This run uses the IHP SG13G2 PDK with a modified .lib file. The gates' delay, capacitance and power values were changed, so the results differ from those of the original IHP SG13G2. The other PDK files (.lef, .gds, wire RC) are unchanged.

--- src/rtl/lc3_fetch_ctrl.sv ---
// LC3 fetch-stage sequencer: PC register, stage enables and data-memory stall phases.
// Optional build macro LC3_FETCH_EXT_STALL_EN adds an ext_stall freeze input.
module lc3_fetch_ctrl #(
    parameter logic [15:0] START_PC     = 16'h3000,
    parameter int unsigned FLUSH_CYCLES = 2
) (
    input  logic        clock,
    input  logic        reset,
    input  logic        br_taken,
    input  logic [15:0] taddr,
    input  logic        mem_req,
    input  logic        mem_indirect,
    input  logic        mem_write,
`ifdef LC3_FETCH_EXT_STALL_EN
    input  logic        ext_stall,
`endif
    output logic [15:0] npc,
    output logic [15:0] pc,
    output logic        imem_rd,
    output logic        enable_fetch,
    output logic        enable_decode,
    output logic        enable_execute,
    output logic        enable_writeback,
    output logic [1:0]  mem_state
);

    typedef enum logic [2:0] {
        BOOT,
        RUN,
        FLUSH,
        MEM_IND,
        MEM_DATA
    } state_t;

    localparam logic [2:0] FC = 3'(FLUSH_CYCLES);

    state_t      state, state_nx;
    logic [15:0] pc_nx;
    logic [2:0]  cnt, cnt_nx;
    logic        wr_q, wr_nx;
    logic        frz;

`ifdef LC3_FETCH_EXT_STALL_EN
    assign frz = ext_stall && (state != BOOT);
`else
    assign frz = 1'b0;
`endif

    assign npc = pc + 16'd1;

    always_ff @(posedge clock) begin
        if (reset) begin
            state <= BOOT;
            pc    <= START_PC;
            cnt   <= 3'd0;
            wr_q  <= 1'b0;
        end else begin
            state <= state_nx;
            pc    <= pc_nx;
            cnt   <= cnt_nx;
            wr_q  <= wr_nx;
        end
    end

    always_comb begin
        state_nx = state;
        pc_nx    = pc;
        cnt_nx   = cnt;
        wr_nx    = wr_q;
        if (!frz) begin
            case (state)
                BOOT: state_nx = RUN;
                RUN: begin
                    if (br_taken) begin
                        pc_nx    = taddr;
                        cnt_nx   = FC;
                        state_nx = FLUSH;
                    end else if (mem_req) begin
                        wr_nx    = mem_write;
                        state_nx = mem_indirect ? MEM_IND : MEM_DATA;
                    end else begin
                        pc_nx = npc;
                    end
                end
                FLUSH: begin
                    pc_nx  = npc;
                    cnt_nx = cnt - 3'd1;
                    if (cnt <= 3'd1) begin
                        cnt_nx   = 3'd0;
                        state_nx = RUN;
                    end
                end
                MEM_IND:  state_nx = MEM_DATA;
                MEM_DATA: state_nx = RUN;
                default:  state_nx = BOOT;
            endcase
        end
    end

    always_comb begin
        imem_rd          = 1'b0;
        enable_fetch     = 1'b0;
        enable_decode    = 1'b0;
        enable_execute   = 1'b0;
        enable_writeback = 1'b0;
        mem_state        = 2'd3;
        case (state)
            RUN: begin
                imem_rd          = 1'b1;
                enable_fetch     = 1'b1;
                enable_decode    = 1'b1;
                enable_execute   = 1'b1;
                enable_writeback = 1'b1;
            end
            FLUSH: begin
                imem_rd          = 1'b1;
                enable_fetch     = 1'b1;
                enable_execute   = 1'b1;
                enable_writeback = 1'b1;
            end
            MEM_IND: mem_state = 2'd1;
            MEM_DATA: begin
                enable_writeback = ~wr_q;
                mem_state        = wr_q ? 2'd2 : 2'd0;
            end
            default: ;
        endcase
        // A frozen pipeline keeps reporting which memory phase it is parked in.
        if (frz) begin
            imem_rd          = 1'b0;
            enable_fetch     = 1'b0;
            enable_decode    = 1'b0;
            enable_execute   = 1'b0;
            enable_writeback = 1'b0;
        end
    end

endmodule

--- config.mk ---
export PLATFORM = ihp-sg13g2
export DESIGN_NAME = lc3_fetch_ctrl
export DESIGN_NICKNAME = d
export VERILOG_FILES = /design/src/rtl/lc3_fetch_ctrl.sv
export SDC_FILE = /design/constraint.sdc
export NUM_CORES = 1
export LEC_CHECK = 0
export ABC_AREA = 1
export BUFFER_PORTS_ARGS = -buffer_cell sg13g2_buf_2
export CORE_ASPECT_RATIO = 1.25
export CORE_MARGIN = 20
export CORE_UTILIZATION = 30
export CTS_CLUSTER_DIAMETER = 120
export DETAILED_ROUTE_END_ITERATION = 16
export GPL_ROUTABILITY_DRIVEN = 0
export LIB_FILES = /design/modified/sg13g2_stdcell_typ_1p20V_25C.lib
export PLACE_DENSITY = 0.56
export RECOVER_POWER = 25
export SLEW_MARGIN = 20
export SYNTH_ARGS = -nofsm -noshare
export SYNTH_HDL_FRONTEND = slang
export SYNTH_SLANG_ARGS = --single-unit
--- constraint.sdc ---
create_clock -name clock -period 1.65 [get_ports clock]
set_input_delay 0.165 -clock clock [delete_from_list [all_inputs] [get_ports clock]]
set_output_delay 0.165 -clock clock [all_outputs]
set_load 0.01 [all_outputs]
--- ihp-sg13g2_excerpts/config.mk ---
# Some lines of ihp-sg13g2/config.mk
# The design's config.mk overrides what is set with ?=.
export DONT_USE_CELLS += \
sg13g2_lgcp_1 \
sg13g2_sighold \
sg13g2_slgcp_1 \
sg13g2_dfrbp_2
export MIN_ROUTING_LAYER    ?= Metal2
export MAX_ROUTING_LAYER    ?= Metal5
--- ihp-sg13g2_excerpts/tech.lef ---
# Some lines of ihp-sg13g2/lef/sg13g2_tech.lef
LAYER Metal1
  TYPE ROUTING ;
  DIRECTION HORIZONTAL ;
  PITCH 0.42 ;
  WIDTH 0.16 ;
END Metal1
LAYER Metal2
  TYPE ROUTING ;
  DIRECTION VERTICAL ;
  PITCH 0.48 ;
  WIDTH 0.20 ;
END Metal2
LAYER Metal3
  TYPE ROUTING ;
  DIRECTION HORIZONTAL ;
  PITCH 0.42 ;
  WIDTH 0.20 ;
END Metal3
LAYER Metal4
  TYPE ROUTING ;
  DIRECTION VERTICAL ;
  PITCH 0.48 ;
  WIDTH 0.20 ;
END Metal4
LAYER Metal5
  TYPE ROUTING ;
  DIRECTION HORIZONTAL ;
  PITCH 0.42 ;
  WIDTH 0.20 ;
END Metal5
# Some lines of ihp-sg13g2/lef/sg13g2_stdcell.lef
SITE CoreSite
  CLASS CORE ;
  SIZE 0.48 BY 3.78 ;
END CoreSite
--- ihp-sg13g2_excerpts/setRC.tcl ---
# Some lines of ihp-sg13g2/setRC.tcl
# kohm/um and pF/um, for estimates until the routed wires are extracted.
set_layer_rc -layer Metal2 -resistance 2.53519E-03 -capacitance 1.69121E-04
set_layer_rc -layer Metal3 -resistance 1.54329E-03 -capacitance 1.82832E-04
set_layer_rc -layer Metal4 -resistance 6.31424E-04 -capacitance 1.66454E-04
set_layer_rc -layer Metal5 -resistance 6.84051E-04 -capacitance 8.57431E-05
set_wire_rc -signal -resistance 2.07259E-03 -capacitance 1.73072E-04
set_wire_rc -clock -resistance 2.48603E-03 -capacitance 1.44812E-04
--- ihp-sg13g2_excerpts/modified/cells.lib ---
/* modified .lib: these are not the original PDK's values */
/* An excerpt, not the whole library; the values are the modified ones that the flow read. It holds,
   for a selection of cell families, the type with the most total area after synthesis of run 1.
   Some cells of the worst setup path after synthesis of run 1 are included. Delay tables are given
   for some arcs of that path, cut to the rows and columns near its slews and loads. Of an arc's
   conditions, only those that set its delay on the path are kept. Further tables are examples, with
   their first few index points only. Everything else is left out. */
/* /design/modified/sg13g2_stdcell_typ_1p20V_25C.lib (modified) */
library (sg13g2_stdcell_typ_1p20V_25C) {
  delay_model : table_lookup;
  capacitive_load_unit (1,pf);
  leakage_power_unit : "1pW";
  time_unit : "1ns";
  voltage_unit : "1V";
  input_threshold_pct_fall : 50;
  input_threshold_pct_rise : 50;
  nom_voltage : 1.2;
  output_threshold_pct_fall : 50;
  output_threshold_pct_rise : 50;
  slew_lower_threshold_pct_fall : 20;
  slew_lower_threshold_pct_rise : 20;
  slew_upper_threshold_pct_fall : 80;
  slew_upper_threshold_pct_rise : 80;
  power_lut_template (POWER_7x7ds1) {
    variable_1 : input_transition_time;
    variable_2 : total_output_net_capacitance;
  }
  lu_table_template (TIMING_DELAY_7x7ds1) {
    variable_1 : input_net_transition;
    variable_2 : total_output_net_capacitance;
  }
  power_lut_template (passive_POWER_7x1ds1) {
    variable_1 : input_transition_time;
  }
  cell (sg13g2_a21o_1) {
    area : 12.7008;
    cell_leakage_power : 77.565;
    pin (X) {
      direction : "output";
      function : "((A1*A2)+B1)";
      max_capacitance : 0.3;
      timing () {
        related_pin : "A1";
        timing_sense : positive_unate;
        timing_type : combinational;
        cell_rise (TIMING_DELAY_7x7ds1) {
          index_1 ("0.0186, 0.0966, 0.174");
          index_2 ("0.001, 0.0234");
          values ( \
            "0.109038, 0.204471", \
            "0.157468, 0.25307", \
            "0.19179, 0.288908" \
          );
        }
      }
    }
    pin (A1) {
      direction : "input";
      capacitance : 0.00266323;
    }
    pin (A2) {
      direction : "input";
      capacitance : 0.00275119;
    }
    pin (B1) {
      direction : "input";
      capacitance : 0.002579;
    }
  }
  cell (sg13g2_buf_1) {
    area : 7.2576;
    cell_leakage_power : 66.1902;
    pin (X) {
      direction : "output";
      function : "A";
      max_capacitance : 0.3;
      timing () {
        related_pin : "A";
        timing_sense : positive_unate;
        timing_type : combinational;
        cell_rise (TIMING_DELAY_7x7ds1) {
          index_1 ("0.0186, 0.0966, 0.174");
          index_2 ("0.001, 0.0234, 0.039");
          values ( \
            "0.0621261, 0.144144, 0.198614", \
            "0.103718, 0.186535, 0.241094", \
            "0.129735, 0.213474, 0.267929" \
          );
        }
      }
    }
    pin (A) {
      direction : "input";
      capacitance : 0.00212759;
    }
  }
  cell (sg13g2_dfrbpq_1) {
    area : 48.9888;
    cell_leakage_power : 301.204;
    pin (Q) {
      direction : "output";
      function : "IQ";
      max_capacitance : 0.3;
      timing () {
        related_pin : "CLK";
        timing_sense : non_unate;
        timing_type : rising_edge;
        cell_rise (TIMING_DELAY_7x7ds1) {
          index_1 ("0.0186, 0.0966, 0.174");
          index_2 ("0.0234, 0.039");
          values ( \
            "0.214909, 0.256926", \
            "0.251911, 0.29404", \
            "0.276693, 0.318811" \
          );
        }
      }
    }
    pin (CLK) {
      direction : "input";
      capacitance : 0.00268659;
      internal_power () {
        rise_power (passive_POWER_7x1ds1) {
          index_1 ("0.0186, 0.0966");
          values ( \
            "0.00905838, 0.00874161" \
          );
        }
      }
    }
    pin (D) {
      direction : "input";
      capacitance : 0.00137703;
    }
    pin (RESET_B) {
      direction : "input";
      capacitance : 0.00493406;
    }
    ff (IQ,IQN) {
      clear : "RESET_B'";
      clocked_on : "CLK";
      next_state : "D";
    }
  }
  cell (sg13g2_inv_1) {
    area : 5.4432;
    cell_leakage_power : 21.4211;
    pin (Y) {
      direction : "output";
      function : "!(A)";
      max_capacitance : 0.3;
      internal_power () {
        related_pin : "A";
        rise_power (POWER_7x7ds1) {
          index_1 ("0.0186, 0.0966");
          index_2 ("0.001, 0.0234");
          values ( \
            "0.00174613, 0.00224541", \
            "0.00174561, 0.00196748" \
          );
        }
      }
    }
    pin (A) {
      direction : "input";
      capacitance : 0.00272408;
    }
  }
  cell (sg13g2_inv_2) {
    area : 7.2576;
    pin (Y) {
      direction : "output";
      function : "!(A)";
      max_capacitance : 0.6;
      timing () {
        related_pin : "A";
        timing_sense : negative_unate;
        timing_type : combinational;
        cell_rise (TIMING_DELAY_7x7ds1) {
          index_1 ("0.0966, 0.174");
          index_2 ("0.001, 0.0468");
          values ( \
            "0.0245744, 0.0925027", \
            "0.0301683, 0.116877" \
          );
        }
      }
    }
    pin (A) {
      direction : "input";
      capacitance : 0.00539114;
    }
  }
  cell (sg13g2_nand2_1) {
    area : 7.2576;
    cell_leakage_power : 31.6858;
    pin (Y) {
      direction : "output";
      function : "!(A*B)";
      max_capacitance : 0.3;
      internal_power () {
        related_pin : "B";
        rise_power (POWER_7x7ds1) {
          index_1 ("0.0186, 0.0966, 0.174");
          index_2 ("0.001, 0.0234, 0.039");
          values ( \
            "0.00224424, 0.00241398, 0.00238558", \
            "0.00206872, 0.00225736, 0.00226334", \
            "0.00220257, 0.00218641, 0.00222911" \
          );
        }
      }
    }
    pin (A) {
      direction : "input";
      capacitance : 0.00392486;
    }
    pin (B) {
      direction : "input";
      capacitance : 0.00405024;
    }
  }
  cell (sg13g2_nand3_1) {
    area : 9.072;
    pin (Y) {
      direction : "output";
      function : "!(A*B*C)";
      max_capacitance : 0.3;
      timing () {
        related_pin : "A";
        timing_sense : negative_unate;
        timing_type : combinational;
        cell_fall (TIMING_DELAY_7x7ds1) {
          index_1 ("0.0186, 0.0966, 0.174");
          index_2 ("0.001, 0.0234");
          values ( \
            "0.0412938, 0.169428", \
            "0.0652554, 0.204056", \
            "0.0804952, 0.237189" \
          );
        }
      }
    }
    pin (A) {
      direction : "input";
      capacitance : 0.00391649;
    }
    pin (B) {
      direction : "input";
      capacitance : 0.00409291;
    }
    pin (C) {
      direction : "input";
      capacitance : 0.00405167;
    }
  }
  cell (sg13g2_nor2b_1) {
    area : 9.072;
    cell_leakage_power : 66.4316;
    pin (Y) {
      direction : "output";
      function : "!(A+!B_N)";
      max_capacitance : 0.3;
    }
    pin (A) {
      direction : "input";
      capacitance : 0.00353741;
    }
    pin (B_N) {
      direction : "input";
      capacitance : 0.00274178;
    }
  }
  cell (sg13g2_nor2b_2) {
    area : 12.7008;
    pin (Y) {
      direction : "output";
      function : "!(A+!B_N)";
      max_capacitance : 0.6;
      timing () {
        related_pin : "A";
        timing_sense : negative_unate;
        timing_type : combinational;
        cell_rise (TIMING_DELAY_7x7ds1) {
          index_1 ("0.174, 0.3294");
          index_2 ("0.001, 0.0468");
          values ( \
            "0.0728098, 0.27827", \
            "0.0898587, 0.346524" \
          );
        }
      }
    }
    pin (A) {
      direction : "input";
      capacitance : 0.0068627;
    }
    pin (B_N) {
      direction : "input";
      capacitance : 0.00324337;
    }
  }
  cell (sg13g2_o21ai_1) {
    area : 9.072;
    cell_leakage_power : 86.1152;
    pin (Y) {
      direction : "output";
      function : "!((A1+A2)*B1)";
      max_capacitance : 0.3;
      timing () {
        related_pin : "A2";
        timing_sense : negative_unate;
        timing_type : combinational;
        cell_rise (TIMING_DELAY_7x7ds1) {
          index_1 ("0.0966, 0.174, 0.3294");
          index_2 ("0.001, 0.0234");
          values ( \
            "0.0703179, 0.201594", \
            "0.0868336, 0.229436", \
            "0.110661, 0.281194" \
          );
        }
      }
    }
    pin (A1) {
      direction : "input";
      capacitance : 0.00472017;
    }
    pin (A2) {
      direction : "input";
      capacitance : 0.00467684;
    }
    pin (B1) {
      direction : "input";
      capacitance : 0.00449348;
    }
  }
  cell (sg13g2_tiehi) {
    area : 7.2576;
    cell_leakage_power : 22.6458;
    pin (L_HI) {
      direction : "output";
      function : "1";
    }
  }
  cell (sg13g2_xnor2_1) {
    area : 14.5152;
    cell_leakage_power : 124.651;
    pin (Y) {
      direction : "output";
      function : "!(A^B)";
      max_capacitance : 0.3;
      timing () {
        related_pin : "B";
        timing_sense : positive_unate;
        timing_type : combinational;
        when : "A";
        cell_fall (TIMING_DELAY_7x7ds1) {
          index_1 ("0.0186, 0.0966");
          index_2 ("0.001, 0.0234, 0.039");
          values ( \
            "0.0712205, 0.161558, 0.224544", \
            "0.102918, 0.195645, 0.258848" \
          );
        }
      }
    }
    pin (A) {
      direction : "input";
      capacitance : 0.00584666;
    }
    pin (B) {
      direction : "input";
      capacitance : 0.00529184;
    }
  }
}
Results with the modified .lib:
### Word-level counts from Yosys, hierarchy flattened

Index checks and enable logic that the tools add are counted.

| operators by class | value |
|---|---|
| $add $sub $neg | 2 |
| reduce and logical (&&, ||, !) cells | 8 |
| magnitude comparators | 1 |
| bitwise logic cells | 2 |
| equal/unequal tests | 8 |
| muxes and demuxes | 16 |

Operators with widths:

| operator | number |
|---|---|
| $mux W16 | 2 |
| $pmux W16 S2 | 1 |
| $mux W3 | 6 |
| $add A16 B1 Y16 const B | 1 |
| $pmux W3 S4 | 1 |
| $eq A3 B2 Y1 const B | 2 |
| $ne A3 B3 Y1 const B | 2 |
| $pmux W3 S2 | 1 |
| $reduce_and A2 Y1 | 3 |
| $ne A2 B2 Y1 const B | 2 |
| $pmux W2 S2 | 1 |
| $reduce_or A2 Y1 | 2 |
| $eq A3 B1 Y1 const B | 1 |
| $eq A3 B3 Y1 const B | 1 |
| $le A3 B1 Y1 const B | 1 |
| $logic_not A3 Y1 | 1 |
| $reduce_and A3 Y1 | 1 |
| $sub A3 B1 Y3 const B | 1 |
| $mux W1 | 2 |
| $mux W2 | 1 |
| $not A1 Y1 | 2 |
| $pmux W1 S2 | 1 |
| $reduce_bool A2 Y1 | 1 |

| word-level totals | value |
|---|---|
| bits in registers | 23 |
| input bits | 22 |
| word-level logic and storage cells | 41 |

### Logic depth before layout (Yosys ltp)

Gate-level depths: netlist of run 1.

| depth | value |
|---|---|
| depth in word-level cells | 4 |
| depth in mapped cells | 15 |
| gate-level depth less buffers | 15 |

### Least setup slack after synthesis of run 1

No wires, ideal clock.

| timing | value |
|---|---|
| path kind | register to register |
| start | register pc[0] |
| end | register pc[14] |
| slack | 0.067 ns |
| period minus slack after synthesis | 1.583 ns |
| arrival time | 1.473 ns |
| cell stages (with the launch flop) | 15 |
| cells stage by stage | dfrbpq_1 nand3_1 inv_1 nand4_1 inv_2 nand4_1 inv_2 nand4_1 nor2b_2 nand2_2 xnor2_1 o21ai_1 nand2_1 nand2_1 inv_1 |

| between the ends | value |
|---|---|
| cells in the longest elaborated chain, start to end | 4 |

RTL lines:

| element | RTL line | text |
|---|---|---|
| start, declared | 18 | `output logic [15:0] pc,` |
| start signal, assigned | 59 | `pc <= pc_nx;` |
| $add A16 B1 Y16 (*) | 49 | `assign npc = pc + 16'd1;` |
| net npc[14] | 17 | `output logic [15:0] npc,` |
| $mux W16 | 78 | `end else if (mem_req) begin` |
| $mux W16 | 74 | `if (br_taken) begin` |
| $pmux W16 S2 (*) | 71 | `case (state)` |

The timed path passes the listed nets; every way through them passes the cells marked *. The select of a mux whose other input is x is not followed.
A chain may end at the register's enable or synchronous reset.

### Worst setup path after layout of run 1

| timing | value |
|---|---|
| start | register pc[1] |
| end | output port npc[15] |

| between the ends | value |
|---|---|
| cells in the longest elaborated chain, start to end | 1 |

RTL lines:

| element | RTL line |
|---|---|
| $add A16 B1 Y16 | 49 |
| end, declared | 17 |

No other way between the ends.

### Use of the excerpt's cells after synthesis of run 1

Cells by type:

| cell type | number | area of all instances (um^2) |
|---|---|---|
| dfrbpq_1 | 23 | 1126.7 |
| nand2_1 | 45 | 326.6 |
| nand3_1 | 29 | 263.1 |
| inv_1 | 35 | 190.5 |
| o21ai_1 | 19 | 172.4 |
| xnor2_1 | 11 | 159.7 |
| a21o_1 | 4 | 50.8 |
| buf_1 | 4 | 29.0 |
| inv_2 | 4 | 29.0 |
| nor2b_1 | 2 | 18.1 |
| nor2b_2 | 1 | 12.7 |
| tiehi | 1 | 7.3 |
| other types (13) | 33 | 368.3 |
| total | 211 | 2754.3 |

### Worst setup path after synthesis of run 1, arc by arc

No wires, ideal clock.

| start of the path | value |
|---|---|
| path kind | register to register |
| launch clock arrival | 0.0000 ns |

Arc by arc:

| cell type | pins | edges | input slew (ns) | fanout | load (pF) | arc delay (ns) |
|---|---|---|---|---|---|---|
| dfrbpq_1 | CLK -> Q | rise -> rise | 0.0000 | 6 | 0.0316 | 0.2282 |
| nand3_1 | A -> Y | rise -> fall | 0.1319 | 3 | 0.0114 | 0.1404 |
| inv_1 | A -> Y | fall -> rise | 0.1229 | 1 | 0.0040 | 0.0407 |
| nand4_1 | A -> Y | rise -> fall | 0.0322 | 2 | 0.0106 | 0.1304 |
| inv_2 | A -> Y | fall -> rise | 0.1462 | 3 | 0.0119 | 0.0472 |
| nand4_1 | A -> Y | rise -> fall | 0.0386 | 2 | 0.0106 | 0.1326 |
| inv_2 | A -> Y | fall -> rise | 0.1497 | 3 | 0.0119 | 0.0476 |
| nand4_1 | A -> Y | rise -> fall | 0.0390 | 3 | 0.0146 | 0.1636 |
| nor2b_2 | A -> Y | fall -> rise | 0.1876 | 3 | 0.0171 | 0.1481 |
| nand2_2 | A -> Y | rise -> fall | 0.1318 | 1 | 0.0053 | 0.0624 |
| xnor2_1 | B -> Y | fall -> fall | 0.0450 | 2 | 0.0144 | 0.1365 |
| o21ai_1 | A2 -> Y | fall -> rise | 0.1081 | 1 | 0.0040 | 0.0905 |
| nand2_1 | A -> Y | rise -> fall | 0.0706 | 1 | 0.0039 | 0.0554 |
| nand2_1 | A -> Y | fall -> rise | 0.0413 | 1 | 0.0028 | 0.0323 |
| inv_1 | A -> Y | rise -> fall | 0.0271 | 1 | 0.0014 | 0.0168 |

| at the end point | value |
|---|---|
| arrival time | 1.4726 ns |
| data required time | 1.5394 ns |
| slack | 0.0668 ns |

Results with the modified .lib:
==> flow_metrics.env, run 1 <==
export IMPL_status="complete, but fails checks"
export IMPL_violations="negative setup slack"
export IMPL_drt_iter0_markers=79
export IMPL_r2r_slack_ns=0.09
export IMPL_hold_viol_final=0
export IMPL_rsz0062_at_grt="true"
export IMPL_synth_avg_cell_area_um2=13.1
export IMPL_vias_per_cell=4.87
export IMPL_worstSetupPathType="register to output pin"
export IMPL_worst_endpoint_required_ns=1.48
export IMPL_cts_root_buf="buf_4"
export IMPL_hp_start="mem_write"
export IMPL_synth_cell_types=25
export IMPL_grt_usage_pct=5.00
export IMPL_final_cell_mix="52 x buf_2, 45 x nand2_1, 43 x buf_1, 35 x inv_1, 29 x nand3_1"
export IMPL_grt_max_degree=9
export IMPL_io_buffers=60
export IMPL_arrival_ns=1.55
export IMPL_setup_tns_ns=-0.0663
export IMPL_crit_end="npc[15]"
export IMPL_ios=61
export IMPL_antennaDiodeCount=0
export IMPL_drcViolationCount=0
export IMPL_worst_ir_drop_vdd_mv=4.74
export IMPL_core_area_um2=8720
export IMPL_powerDensity_nw_per_um2=447
export IMPL_total_power_mw=1.65
export IMPL_synth_simple_area_share_pct=30.8
export IMPL_drive_gt1_share_pct=20.2
export IMPL_r2r_end="pc[15]"
export IMPL_post_route_min_period_ns=1.71
export IMPL_synth_xor_area_share_pct=7.38
export IMPL_clock_sinks=23
export IMPL_grt_remaining_overflow=0
export IMPL_numCtsBuffers=5
export IMPL_yosysWarnings=1
export IMPL_synth_comb_area_leader="simple AND/OR/NAND/NOR gates"
export IMPL_p_leak_nw=133
export IMPL_die_h_um=147
export IMPL_synth_seq_cells=23
export IMPL_insertion_delay_ns=0.25
export IMPL_num_rows=27
export IMPL_setup_viol_count_final=3
export IMPL_drv_fanout=0
export IMPL_clkTransAtPathRegs_ns=0.06
export IMPL_synth_compound_area_share_pct=9.95
export IMPL_critPathLaunchType="register"
export IMPL_start_util_pct=31.6
export IMPL_ant_nets=0
export IMPL_first_pass_iters=4
export IMPL_muxShareOfSynthArea_pct=0
export IMPL_final_max_slew_viol_count=0
export IMPL_fin_crit_sh_pct=104
export IMPL_tritoncts="built"
export IMPL_totalWireLength_um=6820
export IMPL_dp_hpwl_um=5500
export IMPL_die_x_um=126
export IMPL_grt_pass1_vias=1647
export IMPL_clock_skew_final_ns=0.00920
export IMPL_yosysSeqAreaShare_pct=40.9
export IMPL_worst_slack_ns=-0.0604
export IMPL_die_area_um2=18500
export IMPL_hold_buffers=0
export IMPL_maxCapViolations=0
export IMPL_rr_worst_depth=17
export IMPL_antenna_found_initial=0
export IMPL_max_clock_freq_ghz=0.585
export IMPL_wl_per_cell_um=20.9
export IMPL_hp_class="input port to register"
export IMPL_grt_pass1_wl_um=10200
export IMPL_vias=1592
export IMPL_path_max_fanout=3
export IMPL_synth_area_um2=2750
export IMPL_crit_start="pc[1]"
export IMPL_layout_commonest_cell="buf_2"
export IMPL_worstMarginPinSlew_ns=0.295
export IMPL_end_kind="output pin"
export IMPL_cts_buffer_depth=2
export IMPL_nNetsFinal=350
export IMPL_area_growth_pct=34.4
export IMPL_tapCellCount=0
export IMPL_ctsHtreeMaxLevel=2
export IMPL_r2r_start="pc[1]"
export IMPL_syn_inst=211
export IMPL_slew_headroom_pct=88.2
## cells by family after synthesis
logic type	after synthesis
and+or+nand+nor	99
buffers and inverters	46
AOI/OAI and AO/OA	28
DFF	23
xor gates and xnor gates	14
other	1
## power breakdown
| group | internal, mW | switching (mW) |
|---|---|---|
| clock | 0.139 | 0.123 |
| sequential | 0.708 | 0.0651 |
| combinational | 0.285 | 0.334 |
## cells in the mapped netlist
cell type,instances,area (um^2)
nand3_1,29,263
a221oi_1,1,14.5
nand2_2,2,21.8
inv_2,4,29.0
nor3_1,1,9.07
nor2b_2,1,12.7
nand2b_1,9,81.6
nor2_1,1,7.26
o21ai_1,19,172
xnor2_1,11,160
buf_4,1,14.5
nand3b_1,2,25.4
xor2_1,3,43.5
a21oi_1,4,36.3
nor2b_1,2,18.1
inv_1,35,191
nand2_1,45,327
nor3_2,1,16.3
buf_2,1,9.07
buf_1,4,29.0
dfrbpq_1,23,1130
a21o_1,4,50.8
tiehi,1,7.26
nand4_1,6,65.3
buf_8,1,23.6
## area by class of cell
| type | count | area [um^2] |
|---|---|---|
| fillers | 595 | 5020 |
| multi-input cells | 141 | 1320 |
| flip-flops and latches | 23 | 1130 |
| repair buffers | 95 | 784 |
| inverters | 39 | 221 |
| tie cells | 23 | 167 |
| clock buffers | 5 | 72.6 |
| clock inverters | 1 | 5.44 |
## routing by layer
layer / wire, um / GRT usage, % / share of wire [%]
Metal2: 3680 / 12.6 / 54
Metal4: 78 / 0 / 1.1
Metal3: 3060 / 7.93 / 45
Metal5: 0 / 0 / 0
## per-stage QoR
step | setup slack (ns) | area (um^2) | cells | hold slack [ns] | utilization [%]
CTS | -0.0669 | 3740 | 330 | 0.127 | 42.9
global route | -0.223 | 3700 | 327 | 0.132 | 42.4
finish | -0.0604 | 3700 | 327 | 0.132 | 42.4
floorplan | 0.0668 | 2910 | 233 | 0.224 | -
detailed placement | 0.0492 | 3530 | 306 | 0.283 | 40.4
global placement | 0.0790 | 3530 | 306 | 0.276 | 40.4
## state kept, by name, indices dropped and copies added, names as in the netlist
signal / flops
pc: 16
cnt: 3
state: 3
wr_q: 1
## worst min path at each step
| stage | cells after the start | endpoint | slack, ns |
|---|---|---|---|
| 4_1_cts | 3 | wr_q | 0.13 |
| 3_3_place_gp | 1 | cnt[0] | 0.28 |
| 2_1_floorplan | 1 | state[1] | 0.22 |
| 6_report | 3 | wr_q | 0.13 |
| 5_1_grt | 3 | wr_q | 0.13 |
| 3_5_place_dp | 1 | cnt[0] | 0.28 |
## worst max-delay path: stages, from the launching register on
cell and delay [ns]:
dfrbpq_1 0.19, nand3_1 0.09, inv_1 0.03, nand4_1 0.14
inv_2 0.04, nand4_1 0.12, inv_2 0.04, nand4_1 0.14
nor2b_2 0.17, nand4_1 0.17, nand2_1 0.07, buf_2 0.12
## timing repair
action,CTS,global route
setup endpoints to repair,4,9
gates resized for setup,2,1
pin swaps,1,3
setup buffers,18,5
No activity file was read; power rests on OpenSTA's default activity.
==> run 2, diff against run 1 <==
--- a/config.mk
+++ b/config.mk
@@ -16,6 +16,7 @@
 export LIB_FILES = /design/modified/sg13g2_stdcell_typ_1p20V_25C.lib
 export PLACE_DENSITY = 0.56
 export RECOVER_POWER = 25
+export REMOVE_ABC_BUFFERS = 1
 export SLEW_MARGIN = 20
 export SYNTH_ARGS = -nofsm -noshare
 export SYNTH_HDL_FRONTEND = slang
==> constraint.sdc (replaced) <==
create_clock -name clock -period 1.75 [get_ports clock]
set_input_delay 0.175 -clock clock [delete_from_list [all_inputs] [get_ports clock]]
set_output_delay 0.175 -clock clock [all_outputs]
set_load 0.01 [all_outputs]
Results with the modified .lib:
==> run 2 against run 1 <==
- the run still ends with negative setup slack unresolved
- non-clock buffer count fell by 5
- combinational power fell by 7.9%
- final cell count fell by 1.5%
- via count fell by 1.7%
- final area fell by 0.54%
- largest power group unchanged
- critical path type unchanged
- sequential power fell by 5.3%
- register-to-register slack improved by 0.02 ns
- flip-flop and latch count did not move
- setup slack improved by 0.059 ns
- core utilization fell by 0.23 points
==> flow_metrics.env, run 2 (same netlist as run 1, synthesis figures left out) <==
export IMPL_crit_top_cell="nand4_1"
export IMPL_layout_commonest_cell="buf_2"
export IMPL_reg_top3="pc (16), cnt (3), state (3)"
export IMPL_rsz0062_at_grt="true"
export IMPL_wl_metal4_um=105
export IMPL_final_max_slew_viol_count=0
export IMPL_grt_usage_pct=5.05
export IMPL_antennaDiodeCount=0
export IMPL_insertion_delay_ns=0.25
export IMPL_clock_sinks=23
export IMPL_wl_per_cell_um=21.1
export IMPL_clock_skew_final_ns=0.00504
export IMPL_dpl_cell_area_um2=3500
export IMPL_drive_gt1_share_pct=20.5
export IMPL_total_power_mw=1.55
export IMPL_die_area_um2=18500
export IMPL_hp_start="mem_write"
export IMPL_die_h_um=147
export IMPL_rr_worst_depth=17
export IMPL_hold_buffers=0
export IMPL_worst_ir_drop_vdd_mv=5.99
export IMPL_r2r_start="pc[2]"
export IMPL_worst_path_stages=11
export IMPL_setup_viol_count_final=1
export IMPL_path_delay_family="simple AND/OR/NAND/NOR gates"
export IMPL_drt_iter0_markers=81
export IMPL_die_x_um=126
export IMPL_max_stage_delay_ns=0.19
export IMPL_slew_headroom_pct=88.5
export IMPL_ant_nets=0
export IMPL_crit_start="pc[2]"
export IMPL_core_area_um2=8720
export IMPL_fin_crit_sh_pct=100
export IMPL_hold_path_depth=3
export IMPL_hold_ws_ns=0.148
export IMPL_critPathLaunchType="register"
export IMPL_worstSetupPathType="register to output pin"
export IMPL_largest_register="pc"
export IMPL_tritoncts="built"
export IMPL_nNetsFinal=345
export IMPL_grt_remaining_overflow=0
export IMPL_wl_metal2_um=3920
export IMPL_antenna_found_initial=0
export IMPL_worst_slack_ns=-0.000895
export IMPL_violations="negative setup slack"
export IMPL_grt_pass1_wl_um=10200
export IMPL_numCtsBuffers=5
export IMPL_max_clock_freq_ghz=0.571
export IMPL_drcViolationCount=0
export IMPL_hp_class="input port to register"
export IMPL_worst_endpoint_required_ns=1.57
export IMPL_num_rows=27
export IMPL_critPathBufInv=4
export IMPL_arrival_ns=1.58
export IMPL_path_max_fanout=3
export IMPL_vias=1565
export IMPL_cts_root_buf="buf_4"
export IMPL_crit_chain="nand3_1 > inv_1 > nand4_1 > inv_2 > nand4_1 > inv_2 > nand4_1 > nor2b_2 > nand2_2 > xnor2_1 > buf_2"
export IMPL_grt_pass1_vias=1579
export IMPL_powerDensity_nw_per_um2=421
export IMPL_grt_max_degree=9
export IMPL_totalWireLength_um=6810
export IMPL_p_leak_nw=132
export IMPL_worstMarginPinSlew_ns=0.289
export IMPL_finalNonFillerCells=322
export IMPL_dr_wl_metal3_um=2780
export IMPL_drv_fanout=0
export IMPL_final_cell_area_um2=3680
export IMPL_ctsHtreeMaxLevel=2
export IMPL_ios=61
export IMPL_r2r_slack_ns=0.11
export IMPL_crit_slowest_cell="dfrbpq_2"
export IMPL_tapCellCount=0
export IMPL_clkTransAtPathRegs_ns=0.06
export IMPL_io_buffers=60
export IMPL_post_route_min_period_ns=1.75
export IMPL_final_cell_mix="49 x buf_2, 45 x nand2_1, 40 x buf_1, 36 x inv_1, 29 x nand3_1"
export IMPL_hold_viol_final=0
export IMPL_r2r_end="pc[15]"
export IMPL_maxCapViolations=0
export IMPL_cts_buffer_depth=2
export IMPL_end_kind="output pin"
export IMPL_largest_reg_flops=16
export IMPL_area_growth_pct=33.7
export IMPL_dp_hpwl_um=5540
export IMPL_status="complete, but fails checks"
export IMPL_vias_per_cell=4.86
export IMPL_start_util_pct=31.6
export IMPL_min_to="wr_q"
export IMPL_place_inst=300
export IMPL_first_pass_iters=4
[run 2: area by class of cell]
| cell class | count | area, um^2 |
|---|---|---|
| clock inverter | 1 | 5.44 |
| tie | 23 | 167 |
| clock buffer | 5 | 72.6 |
| inverter | 39 | 220 |
| fill | 603 | 5040 |
| multi-input combinational | 141 | 1330 |
| sequential | 23 | 1130 |
| timing repair buffer | 90 | 758 |
[run 2: worst reg2reg max path: stages, from the launching register on]
cell	delay (ns)
dfrbpq_2	0.19
nand3_1	0.09
inv_1	0.03
nand4_1	0.13
inv_2	0.04
nand4_1	0.15
inv_2	0.04
nand4_1	0.16
buf_1	0.14
inv_1	0.03
nand4_1	0.09
nand2_1	0.07
buf_1	0.10
nand3_1	0.10
nand2_1	0.06
nand2_1	0.05
nand2_1	0.03
inv_1	0.02
[run 2: per-stage QoR]
step / setup TNS (ns) / setup WS, ns / util, %
after floorplan: 0 / 0.165 / -
after global placement: 0 / 0.142 / 40.2
after detailed placement: 0 / 0.0946 / 40.2
after CTS: -0.121 / -0.0560 / 42.4
after global routing: -0.617 / -0.215 / 42.2
final: -0.000895 / -0.000895 / 42.2
[run 2: report_power, final]
part           internal (mW)  switching (mW)
sequential             0.669          0.0628
clock                  0.131           0.116
combinational          0.262           0.307
[run 2: what timing repair did]
item / 4_1_cts / 5_1_grt
setup endpoints to repair: 4 / 6
gates resized for setup: 3 / 0
setup buffers: 15 / 4
pin swaps: 2 / 4
[run 2: worst max path at each step]
stage	to
final	npc[14]
after global routing	npc[15]
after CTS	npc[15]
after detailed placement	npc[15]
after global placement	npc[15]
after floorplan	pc[14]
[run 2: metal layers]
layer / track usage [%] / up-vias / part of all wire, %
Metal1: - / 886 / -
Metal2: 12.8 / 667 / 58
Metal3: 7.62 / 12 / 41
Metal4: 0.458 / 0 / 1.5
Metal5: 0 / - / 0
==> run 3, diff against run 2 <==
--- a/config.mk
+++ b/config.mk
@@ -17,7 +17,7 @@
 export PLACE_DENSITY = 0.56
 export RECOVER_POWER = 25
 export REMOVE_ABC_BUFFERS = 1
-export SLEW_MARGIN = 20
+export SLEW_MARGIN = 40
 export SYNTH_ARGS = -nofsm -noshare
 export SYNTH_HDL_FRONTEND = slang
 export SYNTH_SLANG_ARGS = --single-unit
==> constraint.sdc (replaced) <==
create_clock -name clock -period 1.75 [get_ports clock]
set_input_delay 0.175 -clock clock [delete_from_list [all_inputs] [get_ports clock]]
set_output_delay 0.175 -clock clock [all_outputs]
set_load 0.05 [all_outputs]
Results with the modified .lib:
==> run 3 against run 2 <==
- the flow still finishes with violations (negative setup slack)
- fmax decreased by 2.6%
- clock power about the same
- global-route usage increased by 0.12 points
- first-iteration DRC count decreased by 12%
- count of clock-buffer cells in the layout unchanged
- die area unchanged
- flip-flop and latch count unchanged
- routed wire length increased by 1.5%
- via count increased by 3.1%
- highest routed layer unchanged
- critical path type unchanged
- sequential share of layout area decreased by 0.73 points
==> flow_metrics.env, run 3 (same netlist as run 1, synthesis figures left out) <==
export IMPL_antennaDiodeCount=0
export IMPL_die_x_um=126
export IMPL_grt_pass1_wl_um=10600
export IMPL_area_growth_pct=36.5
export IMPL_hold_viol_final=0
export IMPL_max_clock_freq_ghz=0.557
export IMPL_ios=61
export IMPL_finalNonFillerCells=325
export IMPL_largest_register="pc"
export IMPL_pwr_share_comb_pct=46.9
export IMPL_cts_buffer_depth=2
export IMPL_final_cell_area_um2=3760
export IMPL_tritoncts="built"
export IMPL_total_power_mw=1.84
export IMPL_setup_viol_count_final=3
export IMPL_filler_cell_count=608
export IMPL_setup_tns_ns=-0.0593
export IMPL_status="complete, but fails checks"
export IMPL_hold_ws_ns=0.132
export IMPL_switching_share_pct=40.3
export IMPL_hold_buffers=0
export IMPL_start_util_pct=31.6
export IMPL_maxCapViolations=0
export IMPL_preCtsSetupSlack_ns=0.0601
export IMPL_totalWireLength_um=6910
export IMPL_largest_reg_flops=16
export IMPL_clock_skew_final_ns=0.00574
export IMPL_arrival_ns=1.62
export IMPL_rsz0062_at_grt="true"
export IMPL_p_leak_nw=130
export IMPL_numCtsBuffers=5
export IMPL_power_share_clock_pct=13.5
export IMPL_drcViolationCount=0
export IMPL_post_route_min_period_ns=1.80
export IMPL_worst_ir_drop_vdd_mv=4.53
export IMPL_worstSetupPathType="register to output pin"
export IMPL_die_h_um=147
export IMPL_fin_crit_sh_pct=103
export IMPL_num_rows=27
export IMPL_p_int_mw=1.10
export IMPL_io_buffers=60
export IMPL_wl_per_cell_um=21.3
export IMPL_cts_root_buf="buf_4"
export IMPL_grt_remaining_overflow=0
export IMPL_worstMarginPinSlew_ns=0.312
export IMPL_drive_gt1_share_pct=20.9
export IMPL_worst_endpoint_required_ns=1.57
export IMPL_grt_max_degree=9
export IMPL_grt_pass1_vias=1651
export IMPL_core_area_um2=8720
export IMPL_final_max_slew_viol_count=0
export IMPL_hp_class="input port to register"
export IMPL_critPathLaunchType="register"
export IMPL_drt_iter0_markers=71
export IMPL_slew_headroom_pct=87.5
export IMPL_worst_slack_ns=-0.0467
export IMPL_r2r_slack_ns=0.10
export IMPL_violations="negative setup slack"
export IMPL_path_max_fanout=3
export IMPL_dp_hpwl_um=5460
export IMPL_grt_usage_pct=5.17
export IMPL_reg_top3="pc (16), cnt (3), state (3)"
export IMPL_nNetsFinal=348
export IMPL_place_inst=301
export IMPL_vias_per_cell=4.96
export IMPL_end_kind="output pin"
export IMPL_ctsHtreeMaxLevel=2
export IMPL_layout_commonest_cell="buf_2"
export IMPL_die_area_um2=18500
export IMPL_tapCellCount=0
export IMPL_final_core_util_pct=43.1
export IMPL_dpl_cell_area_um2=3490
export IMPL_insertion_delay_ns=0.25
export IMPL_ant_nets=0
export IMPL_first_pass_iters=4
export IMPL_final_cell_mix="49 x buf_2, 45 x nand2_1, 39 x buf_1, 35 x inv_1, 29 x nand3_1"
export IMPL_power_switching_mw=0.743
export IMPL_powerDensity_nw_per_um2=490
export IMPL_p_seq_share_pct=39.6
export IMPL_clock_sinks=23
export IMPL_vias=1613
export IMPL_antenna_found_initial=0
export IMPL_clkTransAtPathRegs_ns=0.06
export IMPL_drv_fanout=0
==> run 3: critical path, stage by stage (launching register included) <==
cell      delay (ns)
dfrbpq_1        0.19
nand3_1         0.09
inv_1           0.04
nand4_1         0.12
inv_2           0.04
nand4_1         0.14
inv_2           0.04
nand4_1         0.14
nor2b_2         0.16
nand4_1         0.18
nand2_1         0.10
buf_8           0.13
==> run 3: worst paths after layout <==
path              startpoint  endpoint  depth (start not counted)
setup / recovery       pc[1]   npc[15]                         11
hold / removal     mem_write      wr_q                          3
setup reg to reg       pc[1]    pc[12]                         14
hold reg to reg       cnt[2]    cnt[2]                          2
==> run 3: area by class of cell <==
class	instances	area (um^2)	area share, %
tie cells	23	167	4.44
repair buffers	93	846	22.5
flip-flops and latches	23	1130	30.0
inverters	39	221	5.89
clock inverters	1	5.44	0.145
clock buffers	5	72.6	1.93
multi-input cells	141	1320	35.1
==> run 3: timing repair <==
| action | 4_1_cts | 5_1_grt |
|---|---|---|
| gates resized for setup | 12 | 1 |
| pin swaps | 2 | 6 |
| setup buffers | 15 | 11 |
| setup endpoints to repair | 4 | 8 |
==> run 3: power groups by stage <==
stage	Sequential [mW]	Clock, mW	Combinational [mW]
after floorplan	0.846	0	0.453
after global placement	0.738	0	0.834
after detailed placement	0.739	0	0.830
after CTS	0.730	0.258	0.877
after global routing	0.736	0.274	0.929
final	0.730	0.248	0.864
==> run 3: metal layers <==
layer	global-route usage (%)	wire, um	vias to the layer above
Metal1	-	-	896
Metal2	13.7	4040	701
Metal3	7.74	2780	16
Metal4	0	89	0
Metal5	0	0	-
